## config.mk

```make
export PLATFORM = ihp-sg13g2
export DESIGN_NAME = fetch_stage_flat
export DESIGN_NICKNAME = d
export VERILOG_FILES = /design/src/rtl/fetch_stage_if.sv /design/src/rtl/fetch_stage.sv /design/src/flat_wrapper.sv
export SDC_FILE = /design/constraint.sdc
export NUM_CORES = 1
export LEC_CHECK = 0
export BUFFER_PORTS_ARGS = -buffer_cell sg13g2_buf_2
export CORE_ASPECT_RATIO = 1.2
export CORE_UTILIZATION = 65
export DETAILED_ROUTE_END_ITERATION = 16
export PLACE_DENSITY = 0.95
export SLEW_MARGIN = 0
export SYNTH_ARGS = -nofsm -noshare
export SYNTH_HDL_FRONTEND = slang
export SYNTH_SLANG_ARGS = --single-unit
```

## constraint.sdc

```tcl
create_clock -name clk -period 4.49 [get_ports clk]
set_input_delay 0.449 -clock clk [delete_from_list [all_inputs] [get_ports clk]]
set_output_delay 0.449 -clock clk [all_outputs]
set_load 0.005 [all_outputs]
```

## src/rtl/fetch_stage_if.sv

```systemverilog
`default_nettype none
// ============================================================================
// Module   : fetch_stage_if
// Purpose  : SRAM-like instruction port (addr_ok / data_ok handshake).
// Revision : 1.0 - initial release
// ============================================================================
interface fetch_stage_if;
  logic        inst_req;
  logic [31:0] inst_addr;
  logic        inst_addr_ok;
  logic        inst_data_ok;
  logic [31:0] inst_rdata;

  modport master (
    output inst_req,
    output inst_addr,
    input  inst_addr_ok,
    input  inst_data_ok,
    input  inst_rdata
  );

  modport slave (
    input  inst_req,
    input  inst_addr,
    output inst_addr_ok,
    output inst_data_ok,
    output inst_rdata
  );
endinterface
`default_nettype wire

```

## src/rtl/fetch_stage.sv

```systemverilog
`default_nettype none
// ============================================================================
// Module   : fetch_stage
// Purpose  : MIPS instruction fetch with a small instruction queue, single
//            outstanding request, delay-slot branch redirect and flush.
// Revision : 1.0 - initial release
// ============================================================================
module fetch_stage #(
  parameter logic [31:0] RESET_PC = 32'hBFC0_0000,
  parameter int          QDEPTH   = 2
) (
  input  wire logic        clk,
  input  wire logic        resetn,
  fetch_stage_if.master    imem,
  output logic             if_valid,
  output logic [31:0]      if_pc,
  output logic [31:0]      if_inst,
  input  wire logic        id_allowin,
  input  wire logic        br_valid,
  input  wire logic [31:0] br_pc,
  input  wire logic [31:0] br_target,
  input  wire logic        flush,
  input  wire logic [31:0] flush_target
);

  localparam int                 c_ptr_w  = $clog2(QDEPTH);
  localparam int                 c_cnt_w  = c_ptr_w + 1;
  localparam logic [c_cnt_w-1:0] c_qdepth = c_cnt_w'(QDEPTH);

  logic [31:0]        pc_q, pc_d;
  logic               out_q, out_d;
  logic [31:0]        out_pc_q, out_pc_d;
  logic [1:0]         disc_q, disc_d;
  logic               redir_q, redir_d;
  logic [31:0]        redir_tgt_q, redir_tgt_d;
  logic               stall_q, stall_d;
  logic [c_ptr_w-1:0] hd_q, hd_d;
  logic [c_cnt_w-1:0] cnt_q, cnt_d;
  logic [31:0]        qpc_q   [QDEPTH];
  logic [31:0]        qpc_d   [QDEPTH];
  logic [31:0]        qinst_q [QDEPTH];
  logic [31:0]        qinst_d [QDEPTH];

  logic               w_can_issue;
  logic               w_req;
  logic               w_misalign;
  logic               w_accept;
  logic               w_resp;
  logic               w_pop;
  logic               w_br;
  logic [31:0]        w_ds;
  logic               w_hit_q;
  logic               w_hit_out;
  logic [c_cnt_w-1:0] w_keep_cnt;
  logic [c_cnt_w-1:0] w_cnt;
  logic               w_push;
  logic [31:0]        w_push_pc;
  logic [31:0]        w_push_inst;
  logic               w_pop_eff;
  logic [c_ptr_w-1:0] w_wr_idx;

  // Misaligned PCs never reach the port; they become an error entry instead.
  assign w_can_issue   = resetn && !out_q && (cnt_q < c_qdepth) && !stall_q;
  assign w_req         = w_can_issue && (pc_q[1:0] == 2'b00);
  assign w_misalign    = w_can_issue && (pc_q[1:0] != 2'b00);
  assign w_accept      = w_req && imem.inst_addr_ok;
  assign w_resp        = out_q && imem.inst_data_ok;
  assign imem.inst_req  = w_req;
  assign imem.inst_addr = pc_q;

  assign if_valid = (cnt_q != '0);
  assign if_pc    = if_valid ? qpc_q[hd_q]   : 32'd0;
  assign if_inst  = if_valid ? qinst_q[hd_q] : 32'd0;
  assign w_pop    = if_valid && id_allowin;
  assign w_br     = br_valid && !flush;

  // Delay-slot search, oldest queue entry first, then the in-flight request.
  always_comb begin
    w_ds       = br_pc + 32'd4;
    w_hit_q    = 1'b0;
    w_keep_cnt = cnt_q;
    for (int i = QDEPTH - 1; i >= 0; i--) begin
      if ((c_cnt_w'(i) < cnt_q) && (qpc_q[hd_q + c_ptr_w'(i)] == w_ds)) begin
        w_hit_q    = 1'b1;
        w_keep_cnt = c_cnt_w'(i + 1);
      end
    end
    w_hit_out = !w_hit_q && out_q && (disc_q == 2'd0) && (out_pc_q == w_ds);
  end

  always_comb begin
    pc_d        = pc_q;
    out_d       = out_q;
    out_pc_d    = out_pc_q;
    disc_d      = disc_q;
    redir_d     = redir_q;
    redir_tgt_d = redir_tgt_q;
    stall_d     = stall_q;
    hd_d        = hd_q;
    qpc_d       = qpc_q;
    qinst_d     = qinst_q;
    w_cnt       = cnt_q;
    w_push      = 1'b0;
    w_push_pc   = out_pc_q;
    w_push_inst = imem.inst_rdata;
    w_pop_eff   = w_pop;
    w_wr_idx    = '0;

    if (w_accept) begin
      out_d    = 1'b1;
      out_pc_d = pc_q;
      pc_d     = redir_q ? redir_tgt_q : pc_q + 32'd4;
      redir_d  = 1'b0;
    end

    if (w_resp) begin
      out_d = 1'b0;
      if (disc_q != 2'd0) begin
        disc_d = disc_q - 2'd1;
      end else begin
        w_push = 1'b1;
      end
    end

    if (w_misalign) begin
      w_push      = 1'b1;
      w_push_pc   = pc_q;
      w_push_inst = 32'd0;
      stall_d     = 1'b1;
    end

    if (w_br) begin
      if (w_hit_q) begin
        // Everything younger than the queued delay slot is wrong-path.
        w_cnt   = w_keep_cnt;
        w_push  = 1'b0;
        stall_d = stall_q;
        if ((out_q && !w_resp) || w_accept) begin
          disc_d = 2'd1;
        end
        pc_d    = br_target;
        redir_d = 1'b0;
      end else if (w_hit_out || (w_accept && (pc_q == w_ds))) begin
        pc_d    = br_target;
        redir_d = 1'b0;
      end else begin
        redir_d     = 1'b1;
        redir_tgt_d = br_target;
      end
    end

    if (flush) begin
      w_cnt     = '0;
      w_push    = 1'b0;
      w_pop_eff = 1'b0;
      disc_d    = ((out_q && !w_resp) || w_accept) ? 2'd1 : 2'd0;
      redir_d   = 1'b0;
      stall_d   = 1'b0;
      pc_d      = flush_target;
    end

    w_wr_idx = hd_q + w_cnt[c_ptr_w-1:0];
    if (w_push) begin
      qpc_d[w_wr_idx]   = w_push_pc;
      qinst_d[w_wr_idx] = w_push_inst;
    end
    if (w_pop_eff) begin
      hd_d = hd_q + c_ptr_w'(1);
    end
    cnt_d = w_cnt - c_cnt_w'(w_pop_eff) + c_cnt_w'(w_push);
  end

  always_ff @(posedge clk) begin
    if (!resetn) begin
      pc_q        <= RESET_PC;
      out_q       <= 1'b0;
      out_pc_q    <= 32'd0;
      disc_q      <= 2'd0;
      redir_q     <= 1'b0;
      redir_tgt_q <= 32'd0;
      stall_q     <= 1'b0;
      hd_q        <= '0;
      cnt_q       <= '0;
      for (int i = 0; i < QDEPTH; i++) begin
        qpc_q[i]   <= 32'd0;
        qinst_q[i] <= 32'd0;
      end
    end else begin
      pc_q        <= pc_d;
      out_q       <= out_d;
      out_pc_q    <= out_pc_d;
      disc_q      <= disc_d;
      redir_q     <= redir_d;
      redir_tgt_q <= redir_tgt_d;
      stall_q     <= stall_d;
      hd_q        <= hd_d;
      cnt_q       <= cnt_d;
      for (int i = 0; i < QDEPTH; i++) begin
        qpc_q[i]   <= qpc_d[i];
        qinst_q[i] <= qinst_d[i];
      end
    end
  end

endmodule
`default_nettype wire

```

## src/flat_wrapper.sv

```systemverilog
// flat-port wrapper written by rule: the top's interface ports become plain ports
module fetch_stage_flat 
#(
  parameter logic [31:0] RESET_PC = 32'hBFC0_0000,
  parameter int          QDEPTH   = 2
)
  (clk, resetn, if_valid, if_pc, if_inst, id_allowin, br_valid, br_pc, br_target, flush, flush_target, imem_inst_req, imem_inst_addr, imem_inst_addr_ok, imem_inst_data_ok, imem_inst_rdata);
  fetch_stage_if imem_i ();
  input  wire logic clk;
  input  wire logic resetn;
  output logic if_valid;
  output logic [31:0] if_pc;
  output logic [31:0] if_inst;
  input  wire logic id_allowin;
  input  wire logic br_valid;
  input  wire logic [31:0] br_pc;
  input  wire logic [31:0] br_target;
  input  wire logic flush;
  input  wire logic [31:0] flush_target;
  output wire logic [$bits(imem_i.inst_req)-1:0] imem_inst_req;
  output wire logic [$bits(imem_i.inst_addr)-1:0] imem_inst_addr;
  input wire logic [$bits(imem_i.inst_addr_ok)-1:0] imem_inst_addr_ok;
  input wire logic [$bits(imem_i.inst_data_ok)-1:0] imem_inst_data_ok;
  input wire logic [$bits(imem_i.inst_rdata)-1:0] imem_inst_rdata;
  assign imem_inst_req = imem_i.inst_req;
  assign imem_inst_addr = imem_i.inst_addr;
  assign imem_i.inst_addr_ok = imem_inst_addr_ok;
  assign imem_i.inst_data_ok = imem_inst_data_ok;
  assign imem_i.inst_rdata = imem_inst_rdata;
  fetch_stage #(.RESET_PC(RESET_PC), .QDEPTH(QDEPTH)) u_core (.clk(clk), .resetn(resetn), .imem(imem_i), .if_valid(if_valid), .if_pc(if_pc), .if_inst(if_inst), .id_allowin(id_allowin), .br_valid(br_valid), .br_pc(br_pc), .br_target(br_target), .flush(flush), .flush_target(flush_target));
endmodule
```

==> results.json, run 1 <==
{
  "synth_top_area_share_pct": 34.0,
  "grt_max_degree": 9,
  "arrival_ns": 4.05,
  "tapCellCount": 0,
  "p_per_area_nw_per_um2": 142,
  "clk_latency_ns": 0.30,
  "status": "complete, no violations",
  "cp-start-kind": "input port",
  "ys_seq_area_share_pct": 34.0,
  "slew_violations": 0,
  "rr_endpoint": "u_core.qinst_q[2]",
  "cp_common_cell": "buf_1",
  "muxShareOfSynthArea_pct": 8.25,
  "htreeDepth": 3,
  "viasPerCell": 7.20,
  "min_to": "u_core.qinst_q[57]",
  "critPathBufInv": 5,
  "diodes": 0,
  "die_area_um2": 68600,
  "cts_sinks": 232,
  "drc": 0,
  "clockRootBuffer": "buf_8",
  "antenna_found_initial": 0,
  "critical_path.max_stage_delay_ns": 0.39,
  "cap_violations": 0,
  "worstHoldPathCells": 2,
  "nets": 3016,
  "slew_headroom_pct": 74.1,
  "post-synth-top-count-cell": "nand2_1",
  "die_x_um": 242,
  "area_growth_pct": 13.6,
  "die_h_um": 283,
  "synth_compound_area_share_pct": 13.9,
  "synthCells": 2434,
  "final.setup.tns_ns": 0,
  "critPathRequiredTime_ns": 4.67,
  "synth-xor-area-share_pct": 4.78,
  "gr-total-overflow": 0,
  "slowest_stage": "nand4_1",
  "rsz0062_at_grt": "false",
  "row_count": 65,
  "hold_violations": 0,
  "drt-total-wl_um": 93000,
  "cts_buffers": 38,
  "yosysUniqueCellTypes": 33,
  "multi_input_area_um2": 19000,
  "worstRegToRegCells": 16,
  "cp_max_fo": 8,
  "path_cells": "buf_2 > buf_1 > nand3_1 > nor4_2 > buf_1 > nand4_1 > a221oi_1 > nand4_1 > nor4_1 > nand4_1 > nand3_1 > mux2_1 > and2_1 > buf_1 > buf_1 > a21o_1",
  "core_um2": 50700,
  "netlist.top_cell.by_area": "dfrbpq_1",
  "leakage_nw": 1040,
  "fin_crit_ns": 3.88,
  "drt_first_iter_violations": 2354,
  "hp-start": "u_core.qinst_q[57]",
  "clkTransAtPathRegs_ns": 0.02,
  "routedWlPerCell_um": 32.3,
  "cts_buffer_depth": 3,
  "register_area_um2": 11400,
  "r2r_setup_slack_ns": 0.75,
  "ys_warn_count": 1,
  "post_cts_resized": 0,
  "cts_hold_buf": 0,
  "synth_seq_cells": 232,
  "critPathKind": "input port to register",
  "post-route-cell-area_um2": 38000,
  "ant_nets": 0,
  "num_vias": 20700,
  "drive_gt1_share_pct": 9.92,
  "dp.cells": 2841,
  "skew_ns": 0.00930,
  "dpl.hpwl_um": 74000,
  "port_buffers": 232,
  "gp_congestion": 0.696,
  "worstHoldPathType": "register to register",
  "start_util_pct": 65.9,
  "worst_pin_slew_ns": 0.650,
  "post_cts.repair.setup_buffers": 0,
  "max_freq_mhz": 258,
  "avgSynthCellArea_um2": 13.7,
  "cp-end-kind": "register",
  "track_usage_pct": 17.4,
  "first_pass_iters": 5,
  "setup_viol": 0,
  "postPlaceCellArea_um2": 36300,
  "cp_top_family": "simple AND/OR/NAND/NOR gates",
  "grt_pass1_wl_um": 139000,
  "cts_tree": "done",
  "netlist_area_um2": 33400,
  "yosys.area_share.simple_pct": 29.9,
  "synth_top_cells_by_count": "322 x nand2_1, 232 x dfrbpq_1, 204 x nand3_1, 187 x buf_1, 169 x o21ai_1",
  "netlist_top_cells_area": "dfrbpq_1 34%, mux2_1 8.2%, nand2_1 7.0%",
  "vdd_drop_max_mv": 4.38,
  "drv_fanout": 0,
  "period_share_pct": 86.4,
  "grt_pass1_vias": 19200,
  "io_pins": 233,
  "stdcell_count": 2882,
  "fillers": 2110,
  "synth_comb_area_leader": "simple AND/OR/NAND/NOR gates",
  "ys.flop_type": "dfrbpq_1",
  "r2r-start": "u_core.hd_q"
}
==> where the power goes <==
group          switching [mW]  total (mW)  internal (mW)
logic                   0.408       0.643          0.234
registers              0.0490        2.92           2.88
clock network           0.635        1.82           1.18
total                    1.09        5.38           4.29
==> kinds of logic (layout without fill, tap and decap cells) <==
| family | count (synthesis) | in the layout |
|---|---|---|
| other cells | 1 | 232 |
| xor+xnor | 110 | 110 |
| flops | 232 | 232 |
| mux | 152 | 152 |
| buf+inv | 381 | 598 |
| simple gates | 1099 | 1099 |
| compound gates | 459 | 459 |
==> registers in the layout, indices dropped and copies added, names as in the netlist <==
| register | count |
|---|---|
| u_core.imem.inst_addr | 32 |
| u_core.redir_tgt_q | 32 |
| u_core.stall_q | 1 |
| u_core.qpc_q | 64 |
| u_core.disc_q | 2 |
| u_core.cnt_q | 2 |
| u_core.qinst_q | 64 |
| u_core.out_q | 1 |
| u_core.out_pc_q | 32 |
| u_core.hd_q | 1 |
| u_core.redir_q | 1 |
==> metal layers <==
layer | GRT usage [%] | vias up | wire length [um]
Metal5 | 0.178 | - | 830
Metal4 | 4.62 | 90 | 16000
Metal3 | 23.3 | 2055 | 35000
Metal2 | 44.0 | 9338 | 41200
Metal1 | - | 9256 | -
==> cell type report <==
class	instances	share of cell area, %
timing repair buffer	464	9.99
tie	232	4.43
clock buffer	41	4.38
multi-input combinational	1820	50.0
sequential	232	29.9
inverter	93	1.33
==> worst register-to-register path, stage by stage (launching register included) <==
cell and delay, ns:
dfrbpq_1 0.25, buf_1 0.21, buf_1 0.22, buf_1 0.21, mux2_1 0.20, xnor2_1 0.15, a22oi_1 0.15, and4_1 0.19
nand4_1 0.23, nor4_2 0.25, nand3_1 0.22, a221oi_1 0.31, xnor2_1 0.36, buf_1 0.24, buf_1 0.19, and3_1 0.16
a21o_1 0.08
==> how the worst max path moves through the flow <==
stage / start / end / cells after the start
2_1_floorplan: br_pc[7] / u_core.qinst_q[28] / 17
3_3_place_gp: br_pc[5] / u_core.qpc_q[9] / 16
3_5_place_dp: br_pc[13] / u_core.qpc_q[35] / 17
4_1_cts: br_pc[13] / u_core.qinst_q[7] / 16
5_1_grt: br_pc[5] / u_core.qpc_q[35] / 16
6_report: br_pc[13] / u_core.qinst_q[2] / 16
==> per-stage QoR <==
step	util, %	hold slack (ns)	worst slack [ns]	total power [mW]
6_report	74.9	0.285	0.612	5.38
3_5_place_dp	71.6	0.279	0.546	3.55
3_3_place_gp	71.6	0.272	0.759	3.52
2_1_floorplan	-	0.261	1.82	3.35
5_1_grt	74.9	0.292	0.534	5.50
4_1_cts	74.9	0.286	0.851	5.34
==> layout by cell type, fill, tap and decap left out, drive strengths merged <==
cell type,n
a21oi,158
nand4,66
nor4,46
a21o,50
o21ai,169
and3,42
nand2b,33
mux2,152
and4,25
inv,93
nor2b,49
xor2,23
dfrbpq,232
nor2,103
nor3,49
nand2,323
nand3,204
or2,26
and2,86
tiehi,232
or4,13
nand3b,14
xnor2,87
or3,20
buf,505
a22oi,40
a221oi,42
Power figures use the tool's default switching activity.
==> run 2, diff against run 1 <==
--- a/config.mk
+++ b/config.mk
@@ -8,8 +8,9 @@
 export BUFFER_PORTS_ARGS = -buffer_cell sg13g2_buf_2
 export CORE_ASPECT_RATIO = 1.2
 export CORE_UTILIZATION = 65
+export CTS_CLUSTER_DIAMETER = 60
 export DETAILED_ROUTE_END_ITERATION = 16
-export PLACE_DENSITY = 0.95
+export PLACE_DENSITY = 0.87
 export SLEW_MARGIN = 0
 export SYNTH_ARGS = -nofsm -noshare
 export SYNTH_HDL_FRONTEND = slang
==> run 2 against run 1 <==
Clock power about the same. Critical path depth rose by 1. Non-clock buffer count decreased by 5.
==> results.json, run 2 (same netlist as run 1, synthesis figures left out) <==
{
  "drive_gt1_share_pct": 10.2,
  "cp-start-kind": "input port",
  "gp_congestion": 0.715,
  "cts_hold_buf": 0,
  "period_share_pct": 91.1,
  "final.setup.tns_ns": 0,
  "diodes": 0,
  "drc": 0,
  "p_per_area_nw_per_um2": 142,
  "worst_pin_slew_ns": 0.591,
  "routedWlPerCell_um": 31.2,
  "multi_input_area_um2": 19000,
  "die_x_um": 242,
  "clockRootBuffer": "buf_8",
  "tapCellCount": 0,
  "cap_violations": 0,
  "skew_ns": 0.0110,
  "start_util_pct": 65.9,
  "drt_first_iter_violations": 2031,
  "fillers": 2367,
  "drt-total-wl_um": 89800,
  "layout_common_cells": "322 x nand2_1, 237 x buf_2, 232 x dfrbpq_1, 232 x tiehi, 220 x buf_1",
  "grt_pass1_wl_um": 134000,
  "grt_max_degree": 9,
  "rsz0062_at_grt": "false",
  "cp_max_fo": 8,
  "viasPerCell": 6.91,
  "nets": 3013,
  "critPathRequiredTime_ns": 4.65,
  "cts_buffers": 40,
  "die_h_um": 283,
  "htreeDepth": 3,
  "gr-total-overflow": 0,
  "port_buffers": 232,
  "cp-end-kind": "register",
  "area_growth_pct": 13.7,
  "post_cts.repair.setup_buffers": 0,
  "clkTransAtPathRegs_ns": 0.03,
  "critPathKind": "input port to register",
  "cts_tree": "done",
  "antenna_found_initial": 0,
  "row_count": 65,
  "slew_violations": 0,
  "top_regs": "u_core.qinst_q (64), u_core.qpc_q (64)",
  "arrival_ns": 4.25,
  "worstHoldPathType": "register to register",
  "metal4WireLength_um": 12300,
  "cts_buffer_depth": 3,
  "track_usage_pct": 16.8,
  "die_area_um2": 68600,
  "vdd_drop_max_mv": 2.17,
  "io_pins": 233,
  "max_freq_mhz": 245,
  "grt_pass1_vias": 18900,
  "drv_fanout": 0,
  "post_cts_resized": 0,
  "slew_headroom_pct": 76.4,
  "dpl.hpwl_um": 74100,
  "mostFrequentLayoutCell": "nand2_1",
  "status": "complete, no violations",
  "setup_viol": 0,
  "register_area_um2": 11400,
  "fin_total_pwr_mw": 5.40,
  "clk_latency_ns": 0.30,
  "first_pass_iters": 5,
  "wl_metal2_um": 42100,
  "hold_violations": 0,
  "core_um2": 50700,
  "num_vias": 19900,
  "fin_crit_ns": 4.09,
  "ant_nets": 0,
  "cts_sinks": 232,
  "leakage_nw": 991,
  "metal3_length_um": 35100
}
run 2: cell count changes in the layout (fill, tap and decap cells not counted), sizes merged:
| cell | delta |
|---|---|
| buf | -5 |
| inv | +6 |
run 2: worst max-delay path, cell delays in order:
cell	delay, ns
buf_2	0.09
buf_1	0.16
nand4_1	0.43
nor4_2	0.46
nand4_1	0.48
a221oi_1	0.25
nand4_1	0.18
nor4_1	0.20
nand4_1	0.32
nand3_1	0.12
mux2_1	0.22
buf_1	0.16
buf_1	0.14
buf_1	0.15
buf_1	0.20
nand3_1	0.14
o21ai_1	0.07
run 2: stage by stage:
step | util [%] | cells | setup WS, ns | area (um2) | hold WS [ns]
final | 75.0 | 2883 | 0.402 | 38000 | 0.285
after global routing | 75.0 | 2883 | 0.239 | 38000 | 0.282
after CTS | 75.0 | 2883 | 0.577 | 38000 | 0.276
after detailed placement | 71.6 | 2836 | 0.282 | 36300 | 0.280
after global placement | 71.6 | 2836 | 0.504 | 36300 | 0.273
after floorplan | - | 2665 | 1.82 | 35100 | 0.261
run 2: per-layer routing:
metal   GRT usage, %  up-vias  part of all wire (%)
Metal5        0.0510        -                  0.34
Metal2          42.8     9107                    47
Metal1             -     9269                     -
Metal4          3.31       46                    14
Metal3          23.5     1487                    39
run 2: final cells by class:
class / instances / share of cell area, %
Inverter: 93 / 1.33
Tie cell: 232 / 4.43
Timing Repair Buffer: 459 / 9.93
Multi-Input combinational cell: 1820 / 49.9
Clock buffer: 41 / 4.38
Clock inverter: 6 / 0.115
Sequential cell: 232 / 29.9
run 2: report_power, final:
part | switching (mW) | total, mW | internal [mW]
Clock | 0.647 | 1.83 | 1.19
Combinational | 0.400 | 0.635 | 0.234
Sequential | 0.0496 | 2.93 | 2.88
run 2: path summary, 6_finish.rpt:
kind | start | endpoint | slack (ns) | cells after the start
worst max-delay path | br_pc[4] | u_core.qpc_q[10] | 0.40 | 17
worst min-delay path | u_core.qinst_q[39] | u_core.qinst_q[39] | 0.29 | 2
worst max register to register | u_core.hd_q | u_core.qinst_q[6] | 0.69 | 16
worst min register to register | u_core.qinst_q[39] | u_core.qinst_q[39] | 0.29 | 2
==> run 3, diff against run 2 <==
--- a/config.mk
+++ b/config.mk
@@ -7,10 +7,10 @@
 export LEC_CHECK = 0
 export BUFFER_PORTS_ARGS = -buffer_cell sg13g2_buf_2
 export CORE_ASPECT_RATIO = 1.2
-export CORE_UTILIZATION = 65
+export CORE_UTILIZATION = 45
 export CTS_CLUSTER_DIAMETER = 60
 export DETAILED_ROUTE_END_ITERATION = 16
-export PLACE_DENSITY = 0.87
+export PLACE_DENSITY = 0.63
 export SLEW_MARGIN = 0
 export SYNTH_ARGS = -nofsm -noshare
 export SYNTH_HDL_FRONTEND = slang
==> run 3 against run 2 <==
Maximum frequency up 5.8%. Clock power increased by 37%. Final cell count rose by 1.2%. Worst hold slack got worse by 0.0011 ns. Sequential share of layout area decreased by 0.68 points. Clock skew is 0.0040 ns lower. Register-to-register slack improved by 0.07 ns. Worst setup slack better by 0.22 ns. Critical path depth down 2. Core utilization down 22 points. Combinational power is essentially flat. Highest routed layer unchanged.
==> results.json, run 3 (same netlist as run 1, synthesis figures left out) <==
{
  "register_area_um2": 11400,
  "post_cts_resized": 0,
  "cts_buffer_depth": 3,
  "r2r-start": "u_core.hd_q",
  "mostFrequentLayoutCell": "nand2_1",
  "drc": 0,
  "routedWlPerCell_um": 32.1,
  "viasPerCell": 6.50,
  "vdd_drop_max_mv": 5.86,
  "rsz0062_at_grt": "false",
  "drive_gt1_share_pct": 10.6,
  "grt_max_degree": 9,
  "final.setup.tns_ns": 0,
  "slowest_stage": "nand4_1",
  "critPathKind": "input port to register",
  "die_h_um": 334,
  "core_um2": 73200,
  "top_regs": "u_core.qinst_q (64), u_core.qpc_q (64)",
  "dpl.hpwl_um": 78300,
  "critPathBufInv": 4,
  "cp_max_fo": 8,
  "fillers": 4366,
  "cp_top_family": "simple AND/OR/NAND/NOR gates",
  "min_to": "u_core.qinst_q[51]",
  "switching_share_pct": 20.2,
  "cp-start-kind": "input port",
  "worstHoldPathType": "register to register",
  "r2r_setup_slack_ns": 0.76,
  "post-route-cell-area_um2": 38900,
  "max_freq_mhz": 259,
  "diodes": 0,
  "drt_first_iter_violations": 1563,
  "pwr-share-comb_pct": 10.5,
  "htreeDepth": 3,
  "fin_crit_ns": 3.87,
  "track_usage_pct": 12.6,
  "p_seq_share_pct": 48.3,
  "cp_common_cell": "nand4_1",
  "status": "complete, no violations",
  "p_per_area_nw_per_um2": 156,
  "cts_buffers": 45,
  "post_cts.repair.setup_buffers": 0,
  "switchingPower_mw": 1.23,
  "cp-end-kind": "register",
  "worstRegToRegCells": 17,
  "slew_violations": 0,
  "hold_violations": 0,
  "cts_hold_buf": 0,
  "clockRootBuffer": "buf_16",
  "drv_fanout": 0,
  "cts_sinks": 232,
  "cap_violations": 0,
  "nets": 3029,
  "slew_headroom_pct": 78.2,
  "multi_input_area_um2": 19000,
  "p_int_mw": 4.83,
  "stdcell_count": 2919,
  "hp-start": "u_core.qinst_q[51]",
  "cts_tree": "done",
  "port_buffers": 232,
  "path_cells": "buf_2 > nand4_1 > nor4_2 > nand4_1 > a221oi_1 > nand4_1 > nor4_1 > nand4_1 > nand3_1 > mux2_1 > buf_1 > buf_1 > buf_1 > nand3_1 > o21ai_1",
  "skew_ns": 0.00699,
  "gr-total-overflow": 0,
  "clk_latency_ns": 0.27,
  "leakage_nw": 2300,
  "die_x_um": 284,
  "die_area_um2": 94700,
  "io_pins": 233,
  "setup_viol": 0,
  "tapCellCount": 0,
  "area_growth_pct": 16.4,
  "dp.cells": 2847,
  "ant_nets": 0,
  "worstHoldPathCells": 2,
  "rr_endpoint": "u_core.qpc_q[4]",
  "grt_pass1_wl_um": 138000,
  "num_vias": 19000,
  "clkTransAtPathRegs_ns": 0.02,
  "critPathRequiredTime_ns": 4.63,
  "row_count": 78,
  "pwr-share-clk_pct": 41.2,
  "first_pass_iters": 5,
  "start_util_pct": 45.7,
  "antenna_found_initial": 0,
  "critical_path.max_stage_delay_ns": 0.54,
  "grt_pass1_vias": 18500,
  "worst_pin_slew_ns": 0.545,
  "period_share_pct": 86.1,
  "gp_congestion": 0.594,
  "layout_common_cells": "322 x nand2_1, 237 x buf_2, 232 x buf_1, 232 x dfrbpq_1, 232 x tiehi",
  "drt-total-wl_um": 93800,
  "arrival_ns": 4.00,
  "postPlaceCellArea_um2": 36400,
  "holdWs_ns": 0.284
}
[run 3: cell types whose count changed in the layout (fill, tap and decap cells not counted)]
cell    delta
inv_2      +2
buf_1     +12
buf_16    +20
inv_1      +8
buf_8      -8
buf_4      -1
inv_4      +3
[run 3: power by group through the flow]
stage          logic [mW]  clock network, mW  registers (mW)
2_1_floorplan       0.438                  0            2.91
3_3_place_gp        0.613                  0            2.94
3_5_place_dp        0.620                  0            2.95
4_1_cts             0.624               2.51            2.92
5_1_grt             0.695               2.60            2.93
6_report            0.636               2.50            2.92
[run 3: routing by layer]
layer / track usage [%] / vias up / wire, um
Metal1: - / 9299 / -
Metal5: 0 / - / 258
Metal3: 18.9 / 815 / 39300
Metal4: 1.25 / 27 / 7180
Metal2: 31.8 / 8818 / 47000
[run 3: worst max path at each step]
stage | from | end | cells after the start
2_1_floorplan | br_pc[7] | u_core.qinst_q[28] | 17
3_3_place_gp | br_pc[5] | u_core.qpc_q[3] | 15
3_5_place_dp | br_pc[5] | u_core.qpc_q[4] | 15
4_1_cts | br_pc[5] | u_core.qpc_q[4] | 15
5_1_grt | br_pc[5] | u_core.qpc_q[4] | 15
6_report | br_pc[5] | u_core.qpc_q[4] | 15
[run 3: final cells by class]
class / count / share of cell area (%)
clock buffers: 53 / 6.12
repair buffers: 470 / 9.89
inverters: 93 / 1.30
clock inverters: 19 / 0.345
tie cells: 232 / 4.33
flip-flops and latches: 232 / 29.2
multi-input cells: 1820 / 48.8
[run 3: metrics by stage]
| step | setup slack, ns | utilization, % | power, mW |
|---|---|---|---|
| CTS | 0.847 | 53.2 | 6.06 |
| detailed placement | 0.542 | 49.7 | 3.57 |
| floorplan | 1.82 | - | 3.35 |
| finish | 0.625 | 53.2 | 6.06 |
| global placement | 0.595 | 49.7 | 3.56 |
| global route | 0.479 | 53.2 | 6.22 |
[run 3: worst reg2reg max path: stages, from the launching register on]
cell      delay [ns]
dfrbpq_1        0.27
buf_1           0.24
buf_1           0.25
buf_1           0.20
mux2_1          0.21
xor2_1          0.15
a21o_1          0.17
nor3_1          0.17
nand4_1         0.33
nor4_2          0.27
and2_1          0.16
a22oi_1         0.12
mux2_1          0.30
buf_1           0.20
buf_1           0.18
buf_1           0.20
nand3_1         0.11
o21ai_1         0.06
